$ cat src/rtl/mult_wb_arbiter_if.sv
`default_nettype none
// ============================================================================
// Module   : mult_wb_arbiter_if
// Brief    : Multiplier result, main writeback and register-file write bundle
//            for mult_wb_arbiter. The fwd_* lines matter only with MULT_WB_FWD_EN.
// Revision : 1.0  initial release
// ============================================================================
interface mult_wb_arbiter_if;
    logic        mult_we;
    logic [4:0]  mult_addr;
    logic [31:0] mult_data;
    logic        wb_we;
    logic [4:0]  wb_addr;
    logic [31:0] wb_data;
    logic        rf_we;
    logic [4:0]  rf_addr;
    logic [31:0] rf_data;
    logic [31:0] pend_flags;
    logic        mult_stall;
    logic        ovf_err;
    logic [4:0]  fwd_addr;
    logic        fwd_hit;
    logic [31:0] fwd_data;

    // Producer side: multiplier, pipeline writeback and hazard logic.
    modport master (
        output mult_we, mult_addr, mult_data, wb_we, wb_addr, wb_data, fwd_addr,
        input  rf_we, rf_addr, rf_data, pend_flags, mult_stall, ovf_err,
        input  fwd_hit, fwd_data
    );

    // Arbiter side.
    modport slave (
        input  mult_we, mult_addr, mult_data, wb_we, wb_addr, wb_data, fwd_addr,
        output rf_we, rf_addr, rf_data, pend_flags, mult_stall, ovf_err,
        output fwd_hit, fwd_data
    );
endinterface
`default_nettype wire

$ cat src/rtl/mult_wb_arbiter.sv
`default_nettype none
// ============================================================================
// Module   : mult_wb_arbiter
// Brief    : Merges the multiplier result stream into the shared register-file
//            write port; losing results wait in an ordered FIFO with squash.
//            Optional macro MULT_WB_FWD_EN adds a FIFO forwarding lookup.
// Revision : 1.0  initial release
// ============================================================================
module mult_wb_arbiter #(
    parameter int DEPTH     = 8,
    parameter int PPL_STAGE = 3,
    parameter int STALL_TH  = 4
) (
    input  wire logic        clk,
    input  wire logic        rst,
    mult_wb_arbiter_if.slave bus
);
    localparam int c_AW = $clog2(DEPTH);
    localparam logic [c_AW:0] c_FULL = (c_AW+1)'(DEPTH);
    localparam logic [c_AW:0] c_TH   = (c_AW+1)'(STALL_TH);

    generate
        if ((DEPTH < 4) || ((DEPTH & (DEPTH - 1)) != 0) ||
            (STALL_TH > DEPTH - PPL_STAGE - 1)) begin : g_param_chk
            $error("mult_wb_arbiter: illegal DEPTH/PPL_STAGE/STALL_TH");
        end
    endgenerate

    logic [c_AW-1:0]  r_head;
    logic [c_AW-1:0]  r_tail;
    logic [c_AW:0]    r_count;
    logic [DEPTH-1:0] r_valid;
    logic [4:0]       r_addr [DEPTH];
    logic [31:0]      r_data [DEPTH];
    logic             r_ovf;
    logic             r_rf_we;
    logic [4:0]       r_rf_addr;
    logic [31:0]      r_rf_data;

    logic             w_mult_v;
    logic             w_wb_v;
    logic             w_empty;
    logic             w_full;
    logic             w_pop;
    logic             w_head_wr;
    logic             w_bypass;
    logic             w_push_req;
    logic             w_push;
    logic             w_ovf_evt;
    logic [DEPTH-1:0] w_squash;
    logic [31:0]      w_pend;

    assign w_mult_v = bus.mult_we && (bus.mult_addr != 5'd0);
    assign w_wb_v   = bus.wb_we && (bus.wb_addr != 5'd0);
    assign w_empty  = (r_count == '0);
    assign w_full   = (r_count == c_FULL);
    assign w_pop    = !w_wb_v && !w_empty;
    assign w_head_wr = w_pop && r_valid[r_head];
    // A dead head being popped frees the port, but the multiplier result may
    // only take it if nothing older remains behind that head.
    assign w_bypass = w_mult_v && !w_wb_v &&
                      (w_empty || (w_pop && !r_valid[r_head] && (r_count == (c_AW+1)'(1))));
    assign w_push_req = w_mult_v && !w_bypass;
    assign w_ovf_evt  = w_push_req && w_full && !w_pop;
    assign w_push     = w_push_req && !w_ovf_evt;

    always_comb begin
        w_squash = '0;
        w_pend   = '0;
        for (int i = 0; i < DEPTH; i++) begin
            if (w_wb_v && r_valid[i] && (r_addr[i] == bus.wb_addr))
                w_squash[i] = 1'b1;
            if (r_valid[i])
                w_pend[r_addr[i]] = 1'b1;
        end
        w_pend[0] = 1'b0;
    end

    always_ff @(posedge clk) begin
        if (rst) begin
            r_head    <= '0;
            r_tail    <= '0;
            r_count   <= '0;
            r_valid   <= '0;
            r_ovf     <= 1'b0;
            r_rf_we   <= 1'b0;
            r_rf_addr <= '0;
            r_rf_data <= '0;
        end else begin
            // Later assignments override: a push into the slot being popped
            // (full FIFO) must leave that slot valid.
            r_valid <= r_valid & ~w_squash;
            if (w_pop)
                r_valid[r_head] <= 1'b0;
            if (w_push) begin
                r_valid[r_tail] <= 1'b1;
                r_addr[r_tail]  <= bus.mult_addr;
                r_data[r_tail]  <= bus.mult_data;
            end
            r_head  <= r_head + c_AW'(w_pop);
            r_tail  <= r_tail + c_AW'(w_push);
            r_count <= r_count + (c_AW+1)'(w_push) - (c_AW+1)'(w_pop);
            if (w_ovf_evt)
                r_ovf <= 1'b1;

            if (w_wb_v) begin
                r_rf_we   <= 1'b1;
                r_rf_addr <= bus.wb_addr;
                r_rf_data <= bus.wb_data;
            end else if (w_head_wr) begin
                r_rf_we   <= 1'b1;
                r_rf_addr <= r_addr[r_head];
                r_rf_data <= r_data[r_head];
            end else if (w_bypass) begin
                r_rf_we   <= 1'b1;
                r_rf_addr <= bus.mult_addr;
                r_rf_data <= bus.mult_data;
            end else begin
                r_rf_we   <= 1'b0;
            end
        end
    end

    assign bus.rf_we      = r_rf_we;
    assign bus.rf_addr    = r_rf_addr;
    assign bus.rf_data    = r_rf_data;
    assign bus.pend_flags = w_pend;
    assign bus.mult_stall = (r_count >= c_TH);
    assign bus.ovf_err    = r_ovf;

`ifdef MULT_WB_FWD_EN
    logic        w_fwd_hit;
    logic [31:0] w_fwd_data;

    // Walk oldest to youngest so the last match seen is the youngest one.
    always_comb begin
        logic [c_AW-1:0] v_idx;
        v_idx      = '0;
        w_fwd_hit  = 1'b0;
        w_fwd_data = '0;
        for (int k = 0; k < DEPTH; k++) begin
            v_idx = r_head + c_AW'(k);
            if ((bus.fwd_addr != 5'd0) && r_valid[v_idx] && (r_addr[v_idx] == bus.fwd_addr)) begin
                w_fwd_hit  = 1'b1;
                w_fwd_data = r_data[v_idx];
            end
        end
    end

    assign bus.fwd_hit  = w_fwd_hit;
    assign bus.fwd_data = w_fwd_data;
`else
    assign bus.fwd_hit  = 1'b0;
    assign bus.fwd_data = '0;
`endif

endmodule
`default_nettype wire

$ cat src/flat_wrapper.sv
// flat-port wrapper written by rule: the top's interface ports become plain ports
module mult_wb_arbiter_flat 
#(
    parameter int DEPTH     = 8,
    parameter int PPL_STAGE = 3,
    parameter int STALL_TH  = 4
)
  (clk, rst, bus_mult_we, bus_mult_addr, bus_mult_data, bus_wb_we, bus_wb_addr, bus_wb_data, bus_fwd_addr, bus_rf_we, bus_rf_addr, bus_rf_data, bus_pend_flags, bus_mult_stall, bus_ovf_err, bus_fwd_hit, bus_fwd_data);
  mult_wb_arbiter_if bus_i ();
  input  wire logic clk;
  input  wire logic rst;
  input wire logic [$bits(bus_i.mult_we)-1:0] bus_mult_we;
  input wire logic [$bits(bus_i.mult_addr)-1:0] bus_mult_addr;
  input wire logic [$bits(bus_i.mult_data)-1:0] bus_mult_data;
  input wire logic [$bits(bus_i.wb_we)-1:0] bus_wb_we;
  input wire logic [$bits(bus_i.wb_addr)-1:0] bus_wb_addr;
  input wire logic [$bits(bus_i.wb_data)-1:0] bus_wb_data;
  input wire logic [$bits(bus_i.fwd_addr)-1:0] bus_fwd_addr;
  output wire logic [$bits(bus_i.rf_we)-1:0] bus_rf_we;
  output wire logic [$bits(bus_i.rf_addr)-1:0] bus_rf_addr;
  output wire logic [$bits(bus_i.rf_data)-1:0] bus_rf_data;
  output wire logic [$bits(bus_i.pend_flags)-1:0] bus_pend_flags;
  output wire logic [$bits(bus_i.mult_stall)-1:0] bus_mult_stall;
  output wire logic [$bits(bus_i.ovf_err)-1:0] bus_ovf_err;
  output wire logic [$bits(bus_i.fwd_hit)-1:0] bus_fwd_hit;
  output wire logic [$bits(bus_i.fwd_data)-1:0] bus_fwd_data;
  assign bus_i.mult_we = bus_mult_we;
  assign bus_i.mult_addr = bus_mult_addr;
  assign bus_i.mult_data = bus_mult_data;
  assign bus_i.wb_we = bus_wb_we;
  assign bus_i.wb_addr = bus_wb_addr;
  assign bus_i.wb_data = bus_wb_data;
  assign bus_i.fwd_addr = bus_fwd_addr;
  assign bus_rf_we = bus_i.rf_we;
  assign bus_rf_addr = bus_i.rf_addr;
  assign bus_rf_data = bus_i.rf_data;
  assign bus_pend_flags = bus_i.pend_flags;
  assign bus_mult_stall = bus_i.mult_stall;
  assign bus_ovf_err = bus_i.ovf_err;
  assign bus_fwd_hit = bus_i.fwd_hit;
  assign bus_fwd_data = bus_i.fwd_data;
  mult_wb_arbiter #(.DEPTH(DEPTH), .PPL_STAGE(PPL_STAGE), .STALL_TH(STALL_TH)) u_core (.clk(clk), .rst(rst), .bus(bus_i));
endmodule
$ cat config.mk
export PLATFORM = ihp-sg13g2
export DESIGN_NAME = mult_wb_arbiter_flat
export DESIGN_NICKNAME = d
export VERILOG_FILES = /design/src/rtl/mult_wb_arbiter_if.sv /design/src/rtl/mult_wb_arbiter.sv /design/src/flat_wrapper.sv
export SDC_FILE = /design/constraint.sdc
export NUM_CORES = 1
export LEC_CHECK = 0
export BUFFER_PORTS_ARGS = -buffer_cell sg13g2_buf_2
export CAP_MARGIN = 25
export CORE_MARGIN = 17
export CORE_UTILIZATION = 57
export DETAILED_ROUTE_END_ITERATION = 10
export GPL_TIMING_DRIVEN = 1
export PLACE_DENSITY = 0.9
export SYNTH_ARGS = -nofsm -noshare
export SYNTH_HDL_FRONTEND = slang
export SYNTH_SLANG_ARGS = --single-unit
$ cat constraint.sdc
create_clock -name clk -period 3.94 [get_ports clk]
set_input_delay 0.394 -clock clk [delete_from_list [all_inputs] [get_ports clk]]
set_output_delay 0.394 -clock clk [all_outputs]
set_load 0.02 [all_outputs]
==> results.yml, run 1 <==
status:
  status: "finished clean"
die:
  die_h_um: 285.2
  die-area_sq_mm: 0.08133
  n_tap_cell: 0
  ios: 188
  die-width_um: 285.2
  core_sq_mm: 0.06156
  initial_core_util_pct: 58.42
  core.rowCount: 65
sta:
  max_slew.worst_pin.slew_ps: 785.1
  timing.final.setup_violations: 0
  fin_skew_ps: 15.17
  fin_crit_ps: 2809
  setup_tns_ps: 0
  grt_setup_unrepaired: "false"
  slew_violations: 0
  post-route-period-util_pct: 71.30
  hold_violations: 0
  max_clock_freq_mhz: 355.9
  slew_headroom_pct: 68.69
  fanout_violations: 0
  hold_ws_ps: 233.3
setup_path:
  crit_path_end_kind: "flop"
  start_kind: "flop"
  worst_path_max_delay_cell: "buf_1"
  required_ps: 4140
  arrival_ps: 3010
  path_max_fanout: 8
  path_cells: "buf_1 > mux2_1 > mux4_1 > and2_1 > nor4_2 > or4_1 > buf_1 > buf_1 > mux2_1"
  critPathKind: "reg2reg"
  cpMostUsedCell: "buf_1"
  critPathMaxStageDelay_ps: 360
synthesis:
  avgSynthCellArea_sq_um: 21.26
  yosysSeqAreaShare_pct: 48.09
  synth_seq_cells: 353
  netlist_instances: 1692
  ys_top_cells_by_area: "dfrbpq_1, mux2_1, mux4_1"
  synth_top_area_cell: "dfrbpq_1"
  yosys_warnings: 1
  syn-cell-area_sq_mm: 0.03597
  synthTopCellsByCount: "dfrbpq_1, mux2_1, buf_1, a22oi_1, mux4_1"
  yosysMostFrequentCell: "dfrbpq_1"
  synth-main-ff-cell: "dfrbpq_1"
  netlist.area_leader.share_pct: 48.09
  synth_cell_type_count: 37
hold_path:
  hp-class: "in2reg"
global_route:
  grt_util_all_layers_pct: 12.49
  grt_pass1_vias: 15270
  grt_max_degree: 9
  grt_pass1_wl_um: 118800
  grt_overflow_total: 0
  antenna_found_initial: 0
placement:
  port_buffers: 148
  hpwl_um: 56700
  place.gp.congestion: 0.6233
pwr:
  p_clk_share_pct: 32.1
  seqPwrFrac_pct: 57.8
  irDropWorstVdd_uv: 4382
  power.density_mw_per_mm2: 232.5
  combPwrFrac_pct: 10.1
  sw_frac_of_total_pct: 17.87
  power.leakage_nw: 1625
  cellInternalPower_mw: 7.723
  p_sw_mw: 1.681
finish:
  fin_nets: 2244
  drive_gt1_share_pct: 10.07
  area_growth_pct: 12.47
  insertedDiodeCount: 0
clock_network:
  tritoncts: "built"
  path_clk_slew_ps: 30
  cts_sinks: 353
  clockBufferDepth: 3
  post-cts-setup-buffer-count: 0
  h-tree-depth: 3
  cts_resized: 0
  clk_latency_ps: 320
  cts_root_buf: "buf_8"
  holdBufCountCts: 0
  numCtsBuffers: 54
detailed_routing:
  first_pass_iters: 5
  wl_metal2_um: 39320
  ant_nets: 0
  wl_per_cell_um: 36.89
  viasPerCell: 7.215
  dr_wl_metal4_um: 7762
  wl_um: 79820
  vias: 15610
  drt-initial-drc-count: 1439
  drc: 0
  wl_metal3_um: 31970
flow_run:
  cap_violations: 0
placed cells by master, fill, tap and decap left out, drive strengths merged:
master and n:
or2 2, mux2 339, o21ai 53, nor4 5, nand3b 2, nor2b 13
nor2 61, mux4 75, nand3 14, a22oi 124, xor2 26, or4 3
nand2 18, nand4 39, nand2b 7, dfrbpq 353, a21oi 45, nor3 67
tiehi 353, xnor2 18, tielo 34, and3 25, a21o 5, and2 14
or3 1, a221oi 38, inv 65, buf 365
path summary, 6_finish.rpt:
| kind | end | cells after the start | slack (ps) | from |
|---|---|---|---|---|
| max | u_core.r_data[5][27]$_DFFE_PP_ | 9 | 1130 | u_core.r_head[0]$_SDFF_PP0_ |
| min | u_core.bus.ovf_err$_SDFFE_PP0P_ | 2 | 230 | rst |
| max reg2reg | u_core.r_data[5][27]$_DFFE_PP_ | 9 | 1130 | u_core.r_head[0]$_SDFF_PP0_ |
| min reg2reg | u_core.r_data[2][15]$_DFFE_PP_ | 1 | 320 | u_core.r_data[2][15]$_DFFE_PP_ |
final cells by class:
class	count	area [sq um]
fillers	2634	21110
clock buffers	58	2435
clock inverters	1	5.443
repair buffers	307	2497
tie cells	387	2809
multi-input cells	994	15060
flip-flops and latches	353	17290
inverters	64	348.4
registers in the layout, indices dropped and copies added, names as in the netlist:
signal / flops
u_core.r_valid: 8
u_core.bus.rf_we: 1
u_core.r_tail: 3
u_core.bus.ovf_err: 1
u_core.r_data: 256
u_core.bus.rf_data: 32
u_core.r_count: 4
u_core.r_addr: 40
u_core.bus.rf_addr: 5
u_core.r_head: 3
power groups by stage:
stage	clock [mW]	sequential [mW]	combinational, mW
6_report	3.02	5.44	0.946
5_1_grt	3.14	5.46	1.01
4_1_cts	3.02	5.43	0.920
3_5_place_dp	0	5.47	0.896
3_3_place_gp	0	5.45	0.872
2_1_floorplan	0	5.39	0.748
kinds of logic (layout without fill, tap and decap cells):
logic type                count (synthesis)  after routing  synth area share, %
buffers and inverters                   343            430                9.995
xor gates and xnor gates                 44             44                1.776
muxes                                   414            414                25.05
other                                     2            387              0.04036
and+or+nand+nor                         271            271                7.109
AOI/OAI and AO/OA                       265            265                7.939
DFF                                     353            353                48.09
critical path, delay by kind of cell, from the launching register on:
kind	cells	cell delay, ps
buffers and inverters	3	930
flip-flops	1	250
multiplexers	3	720
AND/OR/NAND/NOR	3	760
layer usage:
layer	global-route usage (%)	vias up	part of all wire, %
Metal4	1.935	126	9.7
Metal3	17.98	1055	40
Metal5	0.008485	-	0.97
Metal2	31.63	7416	49
Metal1	-	7016	-
per-stage QoR:
step / setup WS, ps / util, % / power [mW] / area (sq um) / cells
6_report: 1131 / 65.71 / 9.405 / 40450 / 2164
5_1_grt: 1056 / 65.71 / 9.607 / 40450 / 2164
4_1_cts: 1215 / 65.71 / 9.374 / 40450 / 2164
3_5_place_dp: 1297 / 61.74 / 6.362 / 38010 / 2105
3_3_place_gp: 1379 / 61.74 / 6.319 / 38010 / 2105
2_1_floorplan: 2212 / - / 6.137 / 38760 / 2077
Note: power is estimated with default switching activity, not from simulation.
==> run 2, diff against run 1 <==
ABC_AREA = 1   (was unset)
CORE_UTILIZATION = 54   (was 57)
PLACE_DENSITY = 0.89   (was 0.9)
clock period = 2.5 ns   (was 3.94 ns; I/O delays follow)
==> results.yml, run 2 <==
status:
  status: "finished clean"
detailed_routing:
  drc: 0
  vias: 19060
  wl_per_cell_um: 29.36
  wl_metal2_um: 39760
  viasPerCell: 6.605
  dr_wl_metal4_um: 9145
  drt-initial-drc-count: 1742
  ant_nets: 0
  first_pass_iters: 6
  wl_um: 84720
  wl_metal3_um: 35290
finish:
  insertedDiodeCount: 0
  layout_commonest_cell: "nand2_1"
  area_growth_pct: 14.01
  final_cell_count_no_fill: 2886
  top_register: "u_core.r_data"
  fillers: 3127
  finalCoreUtilization_pct: 62.47
  drive_gt1_share_pct: 8.940
  multi_input_area_sq_mm: 0.01455
  final_cell_mix: "nand2_1, dfrbpq_1, tiehi"
  largest_reg_flops: 256
  fin_nets: 2966
  seqCellArea_sq_mm: 0.01729
synthesis:
  synth_seq_cells: 353
  ys_top_cells_by_area: "dfrbpq_1, o21ai_1, nand2_1"
  synthTopCellsByCount: "nand2_1, dfrbpq_1, o21ai_1, nor2_1, buf_1"
  netlist.area_leader.share_pct: 48.62
  synth-compound-area-share_pct: 16.43
  yosysSeqAreaShare_pct: 48.62
  synth-main-ff-cell: "dfrbpq_1"
  synth.area.mux_share_pct: 0
  yosys_warnings: 1
  syn-cell-area_sq_mm: 0.03557
  synth_comb_area_leader: "simple AND/OR/NAND/NOR gates"
  synth_xor_area_share_pct: 1.755
  yosysMostFrequentCell: "nand2_1"
  netlist_instances: 2403
  avgSynthCellArea_sq_um: 14.80
  yosys.area_share.simple_pct: 22.71
  synth_top_area_cell: "dfrbpq_1"
  synth_cell_type_count: 36
clock_network:
  tritoncts: "built"
  holdBufCountCts: 0
  numCtsBuffers: 54
  clk_latency_ps: 330
  h-tree-depth: 3
  cts_resized: 0
  cts_sinks: 353
  cts_root_buf: "buf_8"
  clockBufferDepth: 3
  post-cts-setup-buffer-count: 0
  path_clk_slew_ps: 30
pwr:
  irDropWorstVdd_uv: 10400
  power_mw: 17.93
  combPwrFrac_pct: 17.0
  p_sw_mw: 4.273
  seqPwrFrac_pct: 56.6
  power.density_mw_per_mm2: 442.2
  cellInternalPower_mw: 13.66
  p_clk_share_pct: 26.4
  power.leakage_nw: 1777
  sw_frac_of_total_pct: 23.83
sta:
  slew_violations: 0
  hold_ws_ps: 135.6
  slew_headroom_pct: 79.96
  hold_violations: 0
  fanout_violations: 0
  max_slew.worst_pin.slew_ps: 502.4
  grt_setup_unrepaired: "false"
  setup_tns_ps: 0
  timing.final.setup_violations: 0
  post-route-period-util_pct: 90.55
  max_clock_freq_mhz: 441.8
  fin_crit_ps: 2264
  fin_skew_ps: 15.07
die:
  n_tap_cell: 0
  ios: 188
  die_h_um: 290.6
  initial_core_util_pct: 54.79
  die-width_um: 290.6
  core.rowCount: 67
  core_sq_mm: 0.06492
  die-area_sq_mm: 0.08447
setup_path:
  start_kind: "flop"
  reg2reg_depth: 14
  path_max_fanout: 8
  crit_path_end_kind: "flop"
  r2r-start: "u_core.r_head[0]$_SDFF_PP0_"
  path_cells: "inv_4 > buf_1 > nand2_1 > nor2b_2 > nor2_1 > nand2_2 > nand2_2 > inv_4 > nor2_1 > nand2_1 > inv_2 > buf_1 > a21oi_1 > a21oi_1"
  critPathMaxStageDelay_ps: 290
  crit_path_start: "u_core.r_head[0]$_SDFF_PP0_"
  rr_endpoint: "u_core.bus.rf_data[0]$_SDFFE_PP0P_"
  critPathKind: "reg2reg"
  rrSetupSlack_ps: 240
  worst_path_max_delay_cell: "buf_1"
  critical_path.endpoint: "u_core.bus.rf_data[0]$_SDFFE_PP0P_"
  required_ps: 2690
  arrival_ps: 2460
placement:
  place.gp.congestion: 0.5644
  hpwl_um: 63460
  placed_cells: 2827
  port_buffers: 148
global_route:
  grt_pass1_wl_um: 128500
  grt_util_all_layers_pct: 12.65
  grt_max_degree: 9
  antenna_found_initial: 0
  grt_pass1_vias: 17990
  grt_overflow_total: 0
flow_run:
  cap_violations: 0
hold_path:
  hp-class: "in2reg"
[run 2: cell count changes after synthesis, sizes merged, moves of 65 or more]
cell | previous run | this run
a22oi | 124 | 59
mux2 | 339 | 0
mux4 | 75 | 0
nand2 | 18 | 432
nand3 | 14 | 125
nor2 | 61 | 296
o21ai | 53 | 352
[run 2: per-layer routing]
layer	up-vias	part of all wire (%)	global-route usage, %
Metal4	74	11	1.334
Metal2	8697	47	32.00
Metal1	8893	-	-
Metal3	1399	42	18.76
Metal5	-	0.61	0.02839
[run 2: layout make-up]
| class | count | area share, % |
|---|---|---|
| clock buffers | 58 | 6.004 |
| clock inverters | 1 | 0.01342 |
| inverters | 105 | 1.499 |
| multi-input cells | 1631 | 35.87 |
| flip-flops and latches | 353 | 42.64 |
| tie cells | 387 | 6.926 |
| repair buffers | 351 | 7.043 |
[run 2: stage by stage]
step                      cell area (sq um)  setup WS [ps]
final                                 40550          236.3
after global routing                  40550          142.7
after CTS                             40550          359.8
after detailed placement              38110          317.2
after global placement                38110          425.0
after floorplan                       38360          970.0
[run 2: power groups by stage]
stage / combinational [mW] / clock, mW / sequential (mW)
final: 3.06 / 4.73 / 10.1
after global routing: 3.34 / 4.92 / 10.2
after CTS: 2.98 / 4.73 / 10.1
after detailed placement: 2.93 / 0 / 10.2
after global placement: 2.77 / 0 / 10.1
after floorplan: 2.33 / 0 / 9.87
[run 2: cells by family after synthesis]
family | Yosys count
AND/OR/NAND/NOR | 1005
AO/OA/AOI/OAI | 583
buffers and inverters | 417
flip-flops | 353
XOR/XNOR | 43
other | 2
[run 2: worst max-delay path: cells and delay by family (launching register included)]
family	cells	cell delay [ps]
buffers and inverters	5	750
AO/OA/AOI/OAI	2	250
flip-flops	1	230
AND/OR/NAND/NOR	7	900
[run 2: how the worst min path moves through the flow]
stage / end / cells after the start / slack, ps / from
finish: u_core.bus.rf_addr[0]$_SDFFE_PP0P_ / 3 / 140 / bus_mult_addr[0]
floorplan: u_core.r_data[7][27]$_DFFE_PP_ / 2 / 260 / u_core.r_data[7][27]$_DFFE_PP_
detailed placement: u_core.r_data[3][24]$_DFFE_PP_ / 2 / 280 / u_core.r_data[3][24]$_DFFE_PP_
CTS: u_core.bus.rf_addr[0]$_SDFFE_PP0P_ / 3 / 100 / bus_mult_addr[0]
global placement: u_core.r_data[2][7]$_DFFE_PP_ / 2 / 280 / u_core.r_data[2][7]$_DFFE_PP_
global route: u_core.bus.rf_addr[0]$_SDFFE_PP0P_ / 3 / 90 / bus_mult_addr[0]
==> run 3, diff against run 2 <==
CORE_UTILIZATION = 45   (was 54)
PLACE_DENSITY = 0.78   (was 0.89)
==> results.yml, run 3 (synthesis gave the netlist of run 2 again) <==
pwr:
  cellInternalPower_mw: 13.95
  seqPwrFrac_pct: 55.7
  combPwrFrac_pct: 16.5
  power.density_mw_per_mm2: 447.2
  power.leakage_nw: 2511
  p_clk_share_pct: 27.8
  p_sw_mw: 4.278
  irDropWorstVdd_uv: 11530
  sw_frac_of_total_pct: 23.47
clock_network:
  h-tree-depth: 3
  cts_resized: 0
  holdBufCountCts: 0
  path_clk_slew_ps: 30
  cts_root_buf: "buf_16"
  cts_sinks: 353
  clockBufferDepth: 3
  numCtsBuffers: 54
  tritoncts: "built"
  post-cts-setup-buffer-count: 0
  clk_latency_ps: 280
sta:
  post-route-period-util_pct: 87.98
  slew_violations: 0
  setup_tns_ps: 0
  hold_ws_ps: 166.7
  max_slew.worst_pin.slew_ps: 510.7
  slew_headroom_pct: 79.63
  grt_setup_unrepaired: "false"
  max_clock_freq_mhz: 454.7
  hold_violations: 0
  fanout_violations: 0
  fin_crit_ps: 2199
  fin_skew_ps: 8.413
  timing.final.setup_violations: 0
die:
  ios: 188
  die-width_um: 315.1
  die-area_sq_mm: 0.09931
  initial_core_util_pct: 45.90
  n_tap_cell: 0
  core_sq_mm: 0.07748
  die_h_um: 315.1
  core.rowCount: 73
finish:
  final_cell_mix: "nand2_1, dfrbpq_1, tiehi"
  insertedDiodeCount: 0
  fillers: 4326
  drive_gt1_share_pct: 8.842
  top_register: "u_core.r_data"
  area_growth_pct: 14.62
  finalCoreUtilization_pct: 52.61
  fin_nets: 2964
  stdcell_area_sq_mm: 0.04077
  largest_reg_flops: 256
  layout_commonest_cell: "nand2_1"
setup_path:
  start_kind: "flop"
  critPathMaxStageDelay_ps: 270
  crit_path_end_kind: "flop"
  cp_top_family: "simple AND/OR/NAND/NOR gates"
  critPathKind: "reg2reg"
  arrival_ps: 2330
  worst_path_max_delay_cell: "dfrbpq_1"
  required_ps: 2630
  path_cells: "inv_4 > buf_2 > nand2_1 > nor2b_2 > nor2_1 > nand2_2 > nand2_2 > nand2_2 > nand3_1 > inv_2 > nand2_2 > nor2_2 > nand2_1 > buf_1 > buf_1 > o21ai_1"
  cp_num_buf_inv: 5
  path_max_fanout: 8
  cpMostUsedCell: "nand2_2"
detailed_routing:
  viasPerCell: 6.415
  wl_um: 83640
  first_pass_iters: 5
  drc: 0
  drt-initial-drc-count: 1525
  ant_nets: 0
  vias: 18500
  wl_per_cell_um: 29.00
placement:
  port_buffers: 148
  place.gp.congestion: 0.5479
  hpwl_um: 63590
  postPlaceCellArea_sq_mm: 0.03813
global_route:
  grtUsagemetal3_pct: 16.82
  grt_util_all_layers_pct: 10.65
  grt_overflow_total: 0
  top_usage_layer: "Metal2"
  grt_max_degree: 9
  gr-usage-metal4_pct: 0.9241
  grt_pass1_wl_um: 126300
  metal2_usage_pct: 25.84
  antenna_found_initial: 0
  grt_pass1_vias: 17970
status:
  status: "finished clean"
hold_path:
  hp-class: "in2reg"
flow_run:
  cap_violations: 0
## run 3: cell types whose count changed in the layout (fill, tap and decap cells not counted)
cell,delta
buf_8,-7
buf_4,+2
buf_1,+1
buf_2,-7
buf_16,+9
## run 3: cell type report
class	instances	area, sq um	share of cell area [%]
clock buffers	58	2631	6.453
clock inverters	1	5.443	0.01335
multi-input cells	1631	14550	35.68
repair buffers	349	2876	7.054
tie cells	387	2809	6.889
inverters	105	607.8	1.491
flip-flops and latches	353	17290	42.42
## run 3: final timing paths
| path | end | slack, ps | from | cells after the start |
|---|---|---|---|---|
| max | u_core.r_data[3][25]$_DFFE_PP_ | 300 | u_core.r_head[0]$_SDFF_PP0_ | 16 |
| min | u_core.r_head[2]$_SDFF_PP0_ | 170 | rst | 2 |
| max reg2reg | u_core.r_data[3][25]$_DFFE_PP_ | 300 | u_core.r_head[0]$_SDFF_PP0_ | 16 |
| min reg2reg | u_core.r_data[2][9]$_DFFE_PP_ | 290 | u_core.r_data[2][9]$_DFFE_PP_ | 2 |
## run 3: through the flow
stage	cells	power, mW	setup WS (ps)
floorplan	2788	12.19	970.0
global placement	2825	12.95	406.0
detailed placement	2825	13.12	361.4
CTS	2884	18.18	345.4
global route	2884	18.87	152.4
finish	2884	18.23	300.5
## run 3: worst reg2reg max path, stage delays in order (launching register included)
cell and delay [ps]:
dfrbpq_1 270, inv_4 70, buf_2 130, nand2_1 50, nor2b_2 110, nor2_1 50
nand2_2 50, nand2_2 50, nand2_2 50, nand3_1 210, inv_2 90, nand2_2 70
nor2_2 110, nand2_1 270, buf_1 180, buf_1 160, o21ai_1 140
## run 3: per-layer routing
layer | routed length, um | share of wire, %
Metal2 | 40080 | 48
Metal3 | 36420 | 44
Metal4 | 6898 | 8.2
Metal5 | 252 | 0.30
## run 3: power groups by stage
stage / registers, mW / clock network, mW / logic (mW)
floorplan: 9.87 / 0 / 2.33
global placement: 10.1 / 0 / 2.83
detailed placement: 10.2 / 0 / 2.93
CTS: 10.1 / 5.09 / 2.96
global route: 10.2 / 5.29 / 3.35
finish: 10.1 / 5.07 / 3.01
